### config.mk
export PLATFORM = ihp-sg13g2
export DESIGN_NAME = ps2_rx_fifo
export DESIGN_NICKNAME = d
export VERILOG_FILES = /design/src/rtl/ps2_rx_fifo.sv
export SDC_FILE = /design/constraint.sdc
export NUM_CORES = 1
export LEC_CHECK = 0
export ABC_AREA = 1
export BUFFER_PORTS_ARGS = -buffer_cell sg13g2_buf_4
export CAP_MARGIN = 20
export CELL_PAD_IN_SITES_DETAIL_PLACEMENT = 1
export CELL_PAD_IN_SITES_GLOBAL_PLACEMENT = 1
export CORE_MARGIN = 20
export CORE_UTILIZATION = 40
export DETAILED_ROUTE_END_ITERATION = 7
export GPL_TIMING_DRIVEN = 0
export PLACE_DENSITY = 0.73
export RECOVER_POWER = 25
export SYNTH_ARGS = -nofsm -noshare
export SYNTH_HDL_FRONTEND = slang
export SYNTH_SLANG_ARGS = --single-unit
### constraint.sdc
create_clock -name clk50 -period 1.5 [get_ports clk50]
set_input_delay 0 -clock clk50 [delete_from_list [all_inputs] [get_ports clk50]]
set_output_delay 0 -clock clk50 [all_outputs]
set_load 0.005 [all_outputs]
### src/rtl/ps2_rx_fifo.sv
// PS/2 device-to-host byte receiver: filtered pins, start/odd-parity/stop checks, FWFT FIFO with valid/ready.
// Byte visible one cycle after its push; when full a new byte is dropped unless popped in the same cycle. Optional abort: PS2_RX_TIMEOUT_EN.
module ps2_rx_fifo #(
    parameter int CLK_DIV     = 2,
    parameter int FILT_LEN    = 8,
    parameter int FIFO_DEPTH  = 16,
    parameter int TIMEOUT_CYC = 50000
) (
    input  logic                          clk50,
    input  logic                          reset,
    input  logic                          ps2_clk,
    input  logic                          ps2_dat,
    output logic [7:0]                    code_data,
    output logic                          code_valid,
    input  logic                          code_ready,
    output logic [$clog2(FIFO_DEPTH):0]   fifo_count,
    output logic                          parity_err,
    output logic                          frame_err,
    output logic                          overflow,
    output logic                          timeout_err
);

    localparam int DIV_W = (CLK_DIV > 1) ? $clog2(CLK_DIV) : 1;
    localparam int PTR_W = (FIFO_DEPTH > 1) ? $clog2(FIFO_DEPTH) : 1;
    localparam int CNT_W = PTR_W + 1;

    typedef enum logic [1:0] {
        S_IDLE,
        S_DATA,
        S_PARITY,
        S_STOP
    } state_t;

    // ---------------- sample tick ----------------
    logic [DIV_W-1:0] div_q;
    logic             tick;

    assign tick = (div_q == DIV_W'(CLK_DIV - 1));

    always_ff @(posedge clk50) begin
        if (reset) begin
            div_q <= '0;
        end else if (tick) begin
            div_q <= '0;
        end else begin
            div_q <= div_q + DIV_W'(1);
        end
    end

    // ---------------- pin synchronisers and glitch filters ----------------
    logic [1:0]          clk_sync_q;
    logic [1:0]          dat_sync_q;
    logic [FILT_LEN-1:0] clk_sr_q;
    logic [FILT_LEN-1:0] clk_sr_d;
    logic [FILT_LEN-1:0] dat_sr_q;
    logic [FILT_LEN-1:0] dat_sr_d;
    logic                clk_f_q;
    logic                clk_f_d;
    logic                dat_f_q;
    logic                dat_f_d;
    logic                fall;

    always_comb begin
        clk_sr_d = clk_sr_q;
        dat_sr_d = dat_sr_q;
        clk_f_d  = clk_f_q;
        dat_f_d  = dat_f_q;
        if (tick) begin
            clk_sr_d = {clk_sr_q[FILT_LEN-2:0], clk_sync_q[1]};
            dat_sr_d = {dat_sr_q[FILT_LEN-2:0], dat_sync_q[1]};
            if (&clk_sr_d) begin
                clk_f_d = 1'b1;
            end else if (~|clk_sr_d) begin
                clk_f_d = 1'b0;
            end
            if (&dat_sr_d) begin
                dat_f_d = 1'b1;
            end else if (~|dat_sr_d) begin
                dat_f_d = 1'b0;
            end
        end
    end

    // The FSM acts in the same cycle the filtered clock drops, using the freshly filtered data.
    assign fall = clk_f_q & ~clk_f_d;

    always_ff @(posedge clk50) begin
        if (reset) begin
            clk_sync_q <= '1;
            dat_sync_q <= '1;
            clk_sr_q   <= '1;
            dat_sr_q   <= '1;
            clk_f_q    <= 1'b1;
            dat_f_q    <= 1'b1;
        end else begin
            clk_sync_q <= {clk_sync_q[0], ps2_clk};
            dat_sync_q <= {dat_sync_q[0], ps2_dat};
            clk_sr_q   <= clk_sr_d;
            dat_sr_q   <= dat_sr_d;
            clk_f_q    <= clk_f_d;
            dat_f_q    <= dat_f_d;
        end
    end

    // ---------------- frame FSM ----------------
    state_t     state_q;
    logic [2:0] bit_cnt_q;
    logic [7:0] byte_q;
    logic       par_q;
    logic       push_q;
    logic [7:0] push_dat_q;
    logic       parity_err_q;
    logic       frame_err_q;

`ifdef PS2_RX_TIMEOUT_EN
    localparam int TO_W = $clog2(TIMEOUT_CYC + 1);

    logic [TO_W-1:0] to_cnt_q;
    logic            to_hit;
    logic            timeout_err_q;

    assign to_hit = (state_q != S_IDLE) && (to_cnt_q == TO_W'(TIMEOUT_CYC));

    always_ff @(posedge clk50) begin
        if (reset || fall || state_q == S_IDLE) begin
            to_cnt_q <= '0;
        end else if (to_cnt_q != TO_W'(TIMEOUT_CYC)) begin
            to_cnt_q <= to_cnt_q + TO_W'(1);
        end
    end

    assign timeout_err = timeout_err_q;
`else
    assign timeout_err = 1'b0;
`endif

    always_ff @(posedge clk50) begin
        if (reset) begin
            state_q      <= S_IDLE;
            bit_cnt_q    <= '0;
            byte_q       <= '0;
            par_q        <= 1'b0;
            push_q       <= 1'b0;
            push_dat_q   <= '0;
            parity_err_q <= 1'b0;
            frame_err_q  <= 1'b0;
`ifdef PS2_RX_TIMEOUT_EN
            timeout_err_q <= 1'b0;
`endif
        end else begin
            push_q       <= 1'b0;
            parity_err_q <= 1'b0;
            frame_err_q  <= 1'b0;
`ifdef PS2_RX_TIMEOUT_EN
            timeout_err_q <= 1'b0;
`endif
            if (fall) begin
                case (state_q)
                    S_IDLE: begin
                        if (!dat_f_d) begin
                            state_q   <= S_DATA;
                            bit_cnt_q <= '0;
                        end
                    end
                    S_DATA: begin
                        byte_q    <= {dat_f_d, byte_q[7:1]};
                        bit_cnt_q <= bit_cnt_q + 3'd1;
                        if (bit_cnt_q == 3'd7) begin
                            state_q <= S_PARITY;
                        end
                    end
                    S_PARITY: begin
                        par_q   <= dat_f_d;
                        state_q <= S_STOP;
                    end
                    default: begin
                        // A bad stop bit masks a bad parity bit.
                        if (!dat_f_d) begin
                            frame_err_q <= 1'b1;
                        end else if (!(^{byte_q, par_q})) begin
                            parity_err_q <= 1'b1;
                        end else begin
                            push_q     <= 1'b1;
                            push_dat_q <= byte_q;
                        end
                        state_q <= S_IDLE;
                    end
                endcase
`ifdef PS2_RX_TIMEOUT_EN
            end else if (to_hit) begin
                state_q       <= S_IDLE;
                timeout_err_q <= 1'b1;
`endif
            end
        end
    end

    assign parity_err = parity_err_q;
    assign frame_err  = frame_err_q;

    // ---------------- first-word-fall-through FIFO ----------------
    logic [7:0]       mem_q [FIFO_DEPTH];
    logic [PTR_W-1:0] rd_ptr_q;
    logic [PTR_W-1:0] wr_ptr_q;
    logic [CNT_W-1:0] count_q;
    logic             overflow_q;
    logic             full;
    logic             pop;
    logic             wr_en;

    assign code_valid = (count_q != '0);
    assign full       = (count_q == CNT_W'(FIFO_DEPTH));
    assign pop        = code_valid & code_ready;
    assign wr_en      = push_q & (~full | pop);

    always_ff @(posedge clk50) begin
        if (wr_en) begin
            mem_q[wr_ptr_q] <= push_dat_q;
        end
    end

    always_ff @(posedge clk50) begin
        if (reset) begin
            rd_ptr_q   <= '0;
            wr_ptr_q   <= '0;
            count_q    <= '0;
            overflow_q <= 1'b0;
        end else begin
            overflow_q <= push_q & full & ~pop;
            if (wr_en) begin
                wr_ptr_q <= wr_ptr_q + PTR_W'(1);
            end
            if (pop) begin
                rd_ptr_q <= rd_ptr_q + PTR_W'(1);
            end
            case ({wr_en, pop})
                2'b10:   count_q <= count_q + CNT_W'(1);
                2'b01:   count_q <= count_q - CNT_W'(1);
                default: count_q <= count_q;
            endcase
        end
    end

    assign code_data  = code_valid ? mem_q[rd_ptr_q] : 8'h00;
    assign fifo_count = count_q;
    assign overflow   = overflow_q;

endmodule
# Word level (Yosys, flattened, before mapping)
# Memory sizes are Yosys's and may differ from the RTL's. A register that Yosys moved wholly into a read port is not among the register bits.
# Cells that the tools add are included.
# W data, S select, Z words.
dict set report totals {
  register_bits 60
  ramBits 128
  input_bits 5
  wordCells 84
  n_memories 1
}
dict set report classes {
  n_addsub 6
  n_eq_ne 8
  n_mux 20
  n_bitwise 12
  reduce_logical 18
}
# memory depth word_bits rd rd_ports_with_merged_regs wr line_no
set mem_list {}
lappend mem_list {mem_q 16 8 1 1 1 202} ;# logic [7:0] mem_q [FIFO_DEPTH];
# cell n
set op_table {}
lappend op_table {{$reduce_and A8 Y1} 2}
lappend op_table {{$reduce_or A8 Y1} 2}
lappend op_table {{$mux W1} 11}
lappend op_table {{$pmux W5 S2} 1}
lappend op_table {{$reduce_xor A9 Y1} 1}
lappend op_table {{$add A4 B1 Y4 const B} 2}
lappend op_table {{$mux W4} 2}
lappend op_table {{$mux W8} 1}
lappend op_table {{$not A1 Y1} 6}
lappend op_table {{$pmux W2 S3} 1}
lappend op_table {{$pmux W3 S2} 1}
lappend op_table {{$reduce_and A3 Y1} 2}
lappend op_table {{$reduce_or A6 Y1} 1}
lappend op_table {{$add A5 B1 Y5 const B} 1}
lappend op_table {{$and A1 B1 Y1} 5}
lappend op_table {{$eq A5 B5 Y1 const B} 1}
lappend op_table {{$reduce_bool A5 Y1} 1}
lappend op_table {{$reduce_or A5 Y1} 1}
lappend op_table {{$sub A5 B1 Y5 const B} 1}
lappend op_table {{$eq A2 B1 Y1 const B} 2}
lappend op_table {{$eq A2 B2 Y1 const B} 2}
lappend op_table {{$mux W2} 2}
lappend op_table {{$ne A2 B2 Y1 const B} 2}
lappend op_table {{$reduce_and A2 Y1} 2}
lappend op_table {{10 further kinds} 11}

# Logic depth before layout (Yosys ltp)
# Gate-level depths: netlist (run 1).
dict set report logic_depth {
  word_depth 8
  ltp_mapped 13
  mapped_depth_nobuf 11
}

# Worst setup path after synthesis (run 1)
# No wires, ideal clock.
dict set report synth_path {
  kind {register to register}
  startpoint {register div_q}
  endpoint {register push_dat_q[5]}
  setup_time_ps 122
  t_arrival_ps 1132
  t_required_ps 1378
  path_slack_ps 246
  stages_incl_launch_ff 13
  path_buffers 2
  period_less_slack_ps 1254
  path_cell_list {dfrbpq_1 > buf_8 > inv_8 > nor2_2 > nand4_1 > nor2b_2 > nand3_1 > nor2_2 > nand2_2 > inv_8 > buf_16 > o21ai_1 > a21oi_2}
}
dict set report synth_via {
  elab_chain_cells 4
  elab_cells_between_ends 5
}
# item line_no
set synth_lines {}
lappend synth_lines {{start: declaration} 35} ;# logic [DIV_W-1:0] div_q;
lappend synth_lines {{start signal: assignment} 46} ;# div_q <= div_q + DIV_W'(1);
lappend synth_lines {{$mux W1} 68} ;# if (tick) begin
lappend synth_lines {{$not A1 Y1} 85} ;# assign fall = clk_f_q & ~clk_f_d;
lappend synth_lines {{$and A1 B1 Y1} 85}
lappend synth_lines {{$reduce_and A4 Y1 (no source line) *} --}
lappend synth_lines {{end signal: assignment} 184} ;# push_dat_q <= byte_q;
lappend synth_lines {{end: declaration} 111} ;# logic [7:0] push_dat_q;
# Every way passes the cells marked *; elsewhere a longest branch is shown, timed or not.
# A chain may end at the register's enable or synchronous reset.

==> impl_results.md, run 1 <==
* First-pass GRT wire length at 61.70 mm
* 1st-pass router iterations at 4
* Synth unique cells at 31
* Die H at 243.1 um
* Status: complete, but fails checks
* Wire per inst at 29.47 um
* DRC at 0
* Starting Density at 0.4065
* Top cell type's share of synthesized area at 0.5702
* Layout cell share with drive strength beyond 1 at 0.1447
* Tap Cells at 0
* Synth-to-Final Area Change at 33.70%
* Worst hold path class: input port to flop
* Pwr dens at 635.1 mW/mm^2
* Most common cell after layout, fill and taps aside: o21ai_1
* Vias in the first global route at 8361
* 1st-iter DRT viols at 571
* Failing checks: fanout limit, setup timing
* Max clock buf depth at 3
* # IOs at 23
* CP delay by family, top: compound AO/OA/AOI/OAI gates
* TritonCTS clock tree: done
* Area contributors post-synth: dfrbpq_1 (57%), o21ai_1 (13%), nand2_1 (6.6%), a21oi_1 (5.7%), inv_1 (3.4%)
* Pre-CTS setup slack at -0.3070 ns
* Final setup fails at 46
* Synthesized cell area at 0.01649 mm^2
* H-tree levels at 5
* Sequential share of the synthesized area at 0.5702
* Die Span X at 243.1 um
* DRT antenna net count at 0
* R2R Setup Slk at -0.09 ns
* Cells after Synth at 1021
* Max_slew headroom at 0.8107
* Clk Latency, worst-skew pair at 0.38 ns
* Root buf cell: buf_8
* Worst Path Buf+Inv at 4
* Final GP Congestion at 0.4846
* Startpoint Class: flop
* Top cell type by total area after synthesis: dfrbpq_1
* Post-synthesis register bit count at 192
* Crit path kind: flop to output port
* Max_cap viols at 0
* VDD IR max at 19.31 mV
* Max-fanout violation count at 1
* Initial antenna violation count at 0
* Most frequent cells in the layout: o21ai_1 (232), tiehi (192), dfrbpq_1 (189)
* DP HPWL at 31.11 mm
* Inserted Diodes at 0
* Fin nets at 1465
* Std-Cell Rows at 53
* Min Clock Period, post-route at 1.600 ns
* Die area at 0.05908 mm^2
* Crit share post-route at 1.066
* CTS buffer count at 49
* Unrepaired setup endpoints after global routing: yes
* Hold path start: ps2_clk
* Largest net degree at the start of global routing at 17
* Core ar. at 0.04058 mm^2
* Clock skew at 0.008450 ns
* Total GRT Usage at 0.09377
* Crit path capture type: output port
* Worst r2r src: fifo_count[0]
* Critical Path Fanout Max at 8
* Tot Pwr at 0.01401 W
* Routed wire length at 42.97 mm
* YS warnings at 1
* Pins Over Slew Limit at 0
* Worst setup margin at -0.09956 ns
* Hold path depth at 3
* Synth Area per Inst at 16.16 um^2
* Max Freq at 0.6252 GHz
* Worst Path Required at 1.50 ns
* Critical path's largest stage delay at 0.24 ns
* Hold endpoint: clk_sync_q[0]
* Vias post-DR at 8313
* Crit path cell chain: inv_4, buf_8, buf_16, o21ai_1, a21oi_2, o21ai_1, nand3_1, a21oi_2, buf_8
* CP max-delay cell: dfrbpq_2
* Clock sinks at 192
* Vias per cell at 5.702
* Top_reg_cell synth: dfrbpq_1
* Reg-to-Reg End: mem_q[6][4]
* Hold Violations, Final at 0
* I/O Buffers at 20
* Clock transition at the registers of the reported paths at 0.03 ns
* Leakage at 1144 nW
* Reg2Reg Depth at 11
* Grt total ovfl at 0
* Tightest Pin Transition at 0.4745 ns
* CP Data Arrival Time at 1.60 ns
==> logic make-up (layout without fill, tap and decap cells) <==
logic type / Yosys count / count (layout) / share of synthesized area
simple gates: 286 / 286 / 0.1429
buf+inv: 168 / 414 / 0.07150
other cells: 2 / 193 / 0.0008800
xor+xnor: 11 / 11 / 0.009680
compound gates: 362 / 362 / 0.2048
flops: 192 / 192 / 0.5702
==> per-stage QoR <==
step	util	std cells	TNS, ns	area, um^2	hold WS [ns]
after floorplan	-	1212	0	17880	0.09675
after global placement	0.4478	1232	-2.916	18170	0.1618
after detailed placement	0.4582	1290	-12.91	18590	0.1632
after CTS	0.5167	1361	-0.2663	20970	0.1416
after global routing	0.5435	1458	-16.28	22050	0.1379
final	0.5435	1458	-1.583	22050	0.1631
==> cell type report <==
class / count / area (um^2)
fill: 2748 / 18530
sequential: 192 / 9411
multi-input combinational: 659 / 6029
timing repair buffer: 202 / 2286
clock buffer: 49 / 1504
tie: 193 / 1401
buffer: 58 / 805.6
inverter: 105 / 616.9
==> sequential cells by signal, summed over array words and instances (netlist names), 2 cells and up, named ones only <==
name and count:
bit_cnt_q 3, byte_q 8, clk_sr_q 7, clk_sync_q 2, dat_sr_q 7, dat_sync_q 2, fifo_count 5, mem_q 128
push_dat_q 8, rd_ptr_q 4, state_q 2, wr_ptr_q 4
==> routing by layer <==
metal	GRT usage	vias to the layer above	wire (um)
Metal1	-	4253	-
Metal2	0.2315	3790	22260
Metal3	0.1508	262	18610
Metal4	0.001258	8	2023
Metal5	0	-	75
==> worst min-delay path: cells and delay by family <==
| kind | cells | cell delay [ns] |
|---|---|---|
| buffers and inverters | 2 | 0.43 |
| AND/OR/NAND/NOR | 1 | 0.07 |
==> synth_stat cells (4+ instances only) <==
| master | number |
|---|---|
| o21ai_1 | 232 |
| dfrbpq_1 | 192 |
| nand2_1 | 150 |
| a21oi_1 | 104 |
| inv_1 | 103 |
| buf_1 | 42 |
| nand3_1 | 34 |
| nor2_1 | 34 |
| a21o_1 | 22 |
| nand2_2 | 19 |
| nor3_1 | 17 |
| buf_2 | 14 |
| xnor2_1 | 10 |
| nor2b_1 | 8 |
| nand2b_1 | 5 |
| nand4_1 | 5 |
| buf_4 | 4 |
==> how the worst max path moves through the flow <==
| stage | from | to | slack, ns | depth (start not counted) |
|---|---|---|---|---|
| 6_report | flop | code_data[1] | -0.1 | 9 |
| 5_1_grt | fifo_count[0] | mem_q[6][4] | -0.24 | 11 |
| 4_1_cts | flop | code_data[0] | -0.08 | 10 |
| 3_5_place_dp | fifo_count[0] | mem_q[14][3] | -0.31 | 8 |
| 3_3_place_gp | fifo_count[0] | mem_q[13][0] | -0.12 | 7 |
| 2_1_floorplan | div_q | push_dat_q[5] | 0.25 | 12 |
==> timing repair <==
item / 4_1_cts / 5_1_grt
endpoints found under the hold margin: 12 / 0
gates resized for setup: 110 / 66
setup endpoints to repair: 118 / 135
pin swaps: 42 / 27
hold buffers: 5 / 0
setup buffers: 22 / 97
==> where the power goes <==
group | total (W) | internal (W) | switching, W
Clock | 0.00482 | 0.00317 | 0.00165
Combinational | 0.00207 | 0.000856 | 0.00122
Sequential | 0.00712 | 0.00701 | 0.000105
No activity file was read; power rests on OpenSTA's default activity.
==> run 2, diff against run 1 <==
--- a/config.mk
+++ b/config.mk
@@ -11,10 +11,10 @@
 export CELL_PAD_IN_SITES_DETAIL_PLACEMENT = 1
 export CELL_PAD_IN_SITES_GLOBAL_PLACEMENT = 1
 export CORE_MARGIN = 20
-export CORE_UTILIZATION = 40
+export CORE_UTILIZATION = 50
 export DETAILED_ROUTE_END_ITERATION = 7
 export GPL_TIMING_DRIVEN = 0
-export PLACE_DENSITY = 0.73
+export PLACE_DENSITY = 0.87
 export RECOVER_POWER = 25
 export SYNTH_ARGS = -nofsm -noshare
 export SYNTH_HDL_FRONTEND = slang
==> impl_results.md, run 2 (synthesis gave the netlist of run 1 again) <==
* TritonCTS clock tree: done
* CP Data Arrival Time at 1.90 ns
* Worst hold path class: input port to flop
* Inst Count DP at 1290
* Register area at 0.009413 mm^2
* Most frequent cells in the layout: o21ai_1 (232), tiehi (192), dfrbpq_1 (188)
* Crit path capture type: flop
* Area of the multi-input gates at 0.006044 mm^2
* Min Clock Period, post-route at 1.636 ns
* 1st-pass router iterations at 4
* Reg2Reg Depth at 13
* DP HPWL at 30.90 mm
* Die H at 221.6 um
* Clock sinks at 192
* Tightest Pin Transition at 0.4256 ns
* Max clock buf depth at 3
* Most common cell after layout, fill and taps aside: o21ai_1
* 1st-iter DRT viols at 909
* Placed cell area at 0.01859 mm^2
* Max-fanout violation count at 1
* First-pass GRT wire length at 65.58 mm
* # fillers at 2062
* DRT antenna net count at 0
* Root buf cell: buf_8
* Crit path cell chain: inv_8, nor2_1, nand3b_1, o21ai_1, nand2_1, inv_1, nor2_2, nand2_2, inv_8, buf_16, buf_16, o21ai_1, a21oi_2
* Final GP Congestion at 0.4924
* Vias post-DR at 9185
* Finished Layout Cells at 1400
* Std-Cell Rows at 47
* Clk Latency, worst-skew pair at 0.38 ns
* H-tree levels at 5
* Post-Route Setup TNS at -3.063 ns
* Logic depth of the worst setup path including buffers at 13
* Worst setup margin at -0.1359 ns
* Critical Path Fanout Max at 8
* Inserted Diodes at 0
* Vias in the first global route at 8501
* Failing checks: fanout limit, setup timing
* DRC at 0
* Clock skew at 0.008609 ns
* Critical path's largest stage delay at 0.26 ns
* Comb pwr share at 0.156
* Psw at 0.003124 W
* Vias per cell at 6.561
* Sw Ratio at 0.2199
* Largest net degree at the start of global routing at 17
* Startpoint Class: flop
* Max Freq at 0.6113 GHz
* Crit path kind: flop to flop
* Wire per inst at 36.14 um
* Max reg flops at 128
* VDD IR max at 8.942 mV
* Final setup fails at 76
* Die area at 0.04912 mm^2
* Sequential share of power at 0.501
* CTS buffer count at 49
* Worst Path Required at 1.76 ns
* Leakage at 658.9 nW
* Largest reg by FF count: mem_q
* Clock transition at the registers of the reported paths at 0.03 ns
* Max_cap viols at 0
* Grt total ovfl at 0
* Crit share post-route at 1.091
* Routed wire length at 50.60 mm
* Max_slew headroom at 0.8303
* Int Pwr at 0.01108 W
* Synth-to-Final Area Change at 30.16%
* Unrepaired setup endpoints after global routing: yes
* Initial antenna violation count at 0
* Worst Path Buf+Inv at 5
* Core ar. at 0.03223 mm^2
* Layout cell share with drive strength beyond 1 at 0.1557
* Pwr dens at 661.8 mW/mm^2
* Fin util at 0.6660
* Tap Cells at 0
* Pins Over Slew Limit at 0
* CP max-delay cell: dfrbpq_1
* # IOs at 23
* I/O Buffers at 20
* Share of power burned in the clock network at 0.342
* Starting Density at 0.5117
* Status: complete, but fails checks
* Fin nets at 1407
* Die Span X at 221.6 um
* CP delay by family, top: simple AND/OR/NAND/NOR gates
* Hold Violations, Final at 0
* Total GRT Usage at 0.1214
* Post-route cell area at 0.02147 mm^2
* Hold path depth at 3
* Regs by FF count: mem_q: 128 flops, byte_q: 8 flops, push_dat_q: 8 flops
==> run 2: what timing repair did <==
| item | CTS | global route |
|---|---|---|
| hold buffers | 4 | 0 |
| setup buffers | 19 | 44 |
| setup endpoints to repair | 118 | 133 |
| endpoints found under the hold margin | 14 | 0 |
| pin swaps | 35 | 42 |
| gates resized for setup | 92 | 74 |
==> run 2: layout make-up <==
| cell class | instances | area share |
|---|---|---|
| tie cells | 193 | 0.06524 |
| clock buffers | 49 | 0.07006 |
| plain buffers | 57 | 0.03186 |
| inverters | 105 | 0.02882 |
| flip-flops and latches | 192 | 0.4384 |
| multi-input cells | 659 | 0.2815 |
| repair buffers | 145 | 0.08409 |
==> run 2: path summary, 6_finish.rpt <==
check / from / end / slack [ns]
max: div_q / push_dat_q[5] / -0.14
min: ps2_clk / clk_sync_q[0] / 0.16
max reg2reg: div_q / push_dat_q[5] / -0.14
min reg2reg: dat_sync_q[0] / dat_sync_q[1] / 0.26
==> run 2: power by group through the flow <==
stage	clock network [W]	logic [W]	registers [W]
3_5_place_dp	0	0.00176	0.00714
5_1_grt	0.00509	0.00238	0.00713
3_3_place_gp	0	0.00165	0.00714
2_1_floorplan	0	0.00103	0.00712
6_report	0.00487	0.00222	0.00712
4_1_cts	0.00478	0.00191	0.00711
==> run 2: worst reg2reg max path, stage by stage, from the launching register on <==
cell and delay, ns:
dfrbpq_1 0.26, inv_8 0.05, nor2_1 0.11, nand3b_1 0.13, o21ai_1 0.14, nand2_1 0.17
inv_1 0.16, nor2_2 0.06, nand2_2 0.09, inv_8 0.05, buf_16 0.08, buf_16 0.07
o21ai_1 0.11, a21oi_2 0.05
==> run 2: metrics by stage <==
step | total power (W) | setup slack [ns] | hold WS, ns
floorplan | 0.008151 | 0.2461 | 0.09675
global placement | 0.008786 | -0.07177 | 0.1611
detailed placement | 0.008902 | -0.3028 | 0.1633
CTS | 0.01379 | -0.06544 | 0.1414
global route | 0.01459 | -0.2180 | 0.1434
finish | 0.01421 | -0.1359 | 0.1611
==> run 2: layer usage <==
metal	track usage	up-vias	share of wire	routed length [um]
Metal1	-	4130	-	-
Metal2	0.3152	4398	0.50	25510
Metal3	0.1766	637	0.38	19410
Metal4	0.009208	20	0.11	5476
Metal5	0.0007859	-	0.0041	209
==> run 3, diff against run 2 <==
--- a/config.mk
+++ b/config.mk
@@ -12,9 +12,10 @@
 export CELL_PAD_IN_SITES_GLOBAL_PLACEMENT = 1
 export CORE_MARGIN = 20
 export CORE_UTILIZATION = 50
+export CTS_CLUSTER_DIAMETER = 200
 export DETAILED_ROUTE_END_ITERATION = 7
 export GPL_TIMING_DRIVEN = 0
-export PLACE_DENSITY = 0.87
+export PLACE_DENSITY = 0.89
 export RECOVER_POWER = 25
 export SYNTH_ARGS = -nofsm -noshare
 export SYNTH_HDL_FRONTEND = slang
==> impl_results.md, run 3 (synthesis gave the netlist of run 1 again) <==
* Reg-to-Reg End: mem_q[2][1]
* CTS buffer count at 49
* I/O Buffers at 20
* CP Data Arrival Time at 1.70 ns
* Std-Cell Rows at 47
* Worst r2r src: fifo_count[2]
* Vias per cell at 7.055
* Fin nets at 1454
* Worst hold path class: input port to flop
* Max_cap viols at 0
* DRT antenna net count at 0
* Clk Latency, worst-skew pair at 0.39 ns
* Die H at 221.6 um
* Placed cell area at 0.01859 mm^2
* Synth-to-Final Area Change at 32.52%
* DP HPWL at 30.57 mm
* Clock skew at 0.01711 ns
* Core ar. at 0.03223 mm^2
* Failing checks: fanout limit, setup timing
* Inserted Diodes at 0
* Total GRT Usage at 0.1349
* H-tree levels at 5
* Most common cell after layout, fill and taps aside: o21ai_1
* Crit path capture type: output port
* First-pass GRT wire length at 72.06 mm
* Critical Path Fanout Max at 8
* Max Freq at 0.5876 GHz
* Final setup fails at 100
* CP endpoint: code_data[2]
* Most frequent cells in the layout: o21ai_1 (232), tiehi (192), dfrbpq_1 (186)
* Leakage at 621.2 nW
* Clock transition at the registers of the reported paths at 0.03 ns
* Pre-CTS setup slack at -0.3589 ns
* # IOs at 23
* Worst Path Required at 1.50 ns
* Largest net degree at the start of global routing at 17
* Startpoint Class: flop
* Worst setup margin at -0.2018 ns
* 1st-iter DRT viols at 1291
* TritonCTS clock tree: done
* Tightest Pin Transition at 0.4141 ns
* Root buf cell: buf_8
* Status: complete, but fails checks
* Crit share post-route at 1.135
* GR Layer Usage Metal4 at 0.01860
* Max_slew headroom at 0.8348
* Die area at 0.04912 mm^2
* Regs by FF count: mem_q: 128 flops, byte_q: 8 flops, push_dat_q: 8 flops
* Crit path kind: flop to output port
* 1st-pass router iterations at 7
* Die Span X at 221.6 um
* DRC at 0
* Pwr dens at 663.9 mW/mm^2
* Max clock buf depth at 3
* Max-fanout violation count at 1
* Clock sinks at 192
* Vias in the first global route at 9041
* Largest reg by FF count: mem_q
* Routed wire length at 59.47 mm
* R2R Setup Slk at -0.13 ns
* VDD IR max at 15.57 mV
* Max reg flops at 128
* Final GP Congestion at 0.4930
* Tap Cells at 0
* Min Clock Period, post-route at 1.702 ns
* Unrepaired setup endpoints after global routing: yes
* GR peak layer: Metal2
* Metal2 GRT Util at 0.3526
* Reg2Reg Depth at 10
* Post-route cell area at 0.02186 mm^2
* Initial antenna violation count at 0
* Vias post-DR at 10.21k
* Pins Over Slew Limit at 0
* Layout cell share with drive strength beyond 1 at 0.1569
* Grt total ovfl at 0
* Hold Violations, Final at 0
* Wire per inst at 41.10 um
* Starting Density at 0.5117
* Routing usage on Metal3 at 0.1888
==> run 3: routing by layer <==
layer / wire length (um) / share of wire
Metal3: 22350 / 0.38
Metal2: 28930 / 0.49
Metal5: 183 / 0.0031
Metal4: 8018 / 0.13
==> run 3: cell type report <==
cell class | instances | area [um^2]
fillers | 2066 | 10380
flip-flops and latches | 192 | 9417
multi-input cells | 659 | 6053
repair buffers | 191 | 2170
clock buffers | 49 | 1504
tie cells | 193 | 1401
plain buffers | 58 | 684.0
inverters | 105 | 629.6
==> run 3: per-stage QoR <==
stage / instances / util / hold WS [ns] / TNS, ns / total power (W)
3_5_place_dp: 1290 / 0.5768 / 0.1672 / -12.99 / 0.008903
2_1_floorplan: 1212 / - / 0.09675 / 0 / 0.008151
5_1_grt: 1447 / 0.6781 / 0.1540 / -16.28 / 0.01483
4_1_cts: 1368 / 0.6485 / 0.1495 / -0.2943 / 0.01382
6_report: 1447 / 0.6781 / 0.1659 / -5.184 / 0.01451
3_3_place_gp: 1232 / 0.5637 / 0.1607 / -1.266 / 0.008775
==> run 3: worst max-delay path, stage by stage (launching register included) <==
cell	delay, ns
dfrbpq_2	0.25
buf_1	0.13
buf_2	0.16
a21oi_1	0.13
o21ai_1	0.07
nand3_1	0.18
nand3_1	0.12
and3_1	0.18
buf_8	0.09
==> run 3: worst min path at each step <==
stage / start / to / depth (start not counted)
detailed placement: ps2_dat / dat_sync_q[0] / 2
finish: ps2_clk / clk_sync_q[0] / 3
floorplan: ps2_clk / clk_sync_q[0] / 1
global placement: ps2_clk / clk_sync_q[0] / 2
global route: ps2_clk / clk_sync_q[0] / 3
CTS: ps2_clk / clk_sync_q[0] / 3
==> run 3: power breakdown <==
| group | total (W) | internal, W | switching (W) |
|---|---|---|---|
| sequential | 0.00711 | 0.00701 | 0.000107 |
| combinational | 0.00236 | 0.000882 | 0.00148 |
| clock | 0.00504 | 0.00318 | 0.00186 |
==> run 3: what timing repair did <==
action,in CTS,in global routing
setup endpoints to repair,124,139
gates cloned,0,0
resized for setup,104,75
hold buffers,4,0
pin swaps,32,45
endpoints found under the hold margin,10,0
setup buffers,29,82
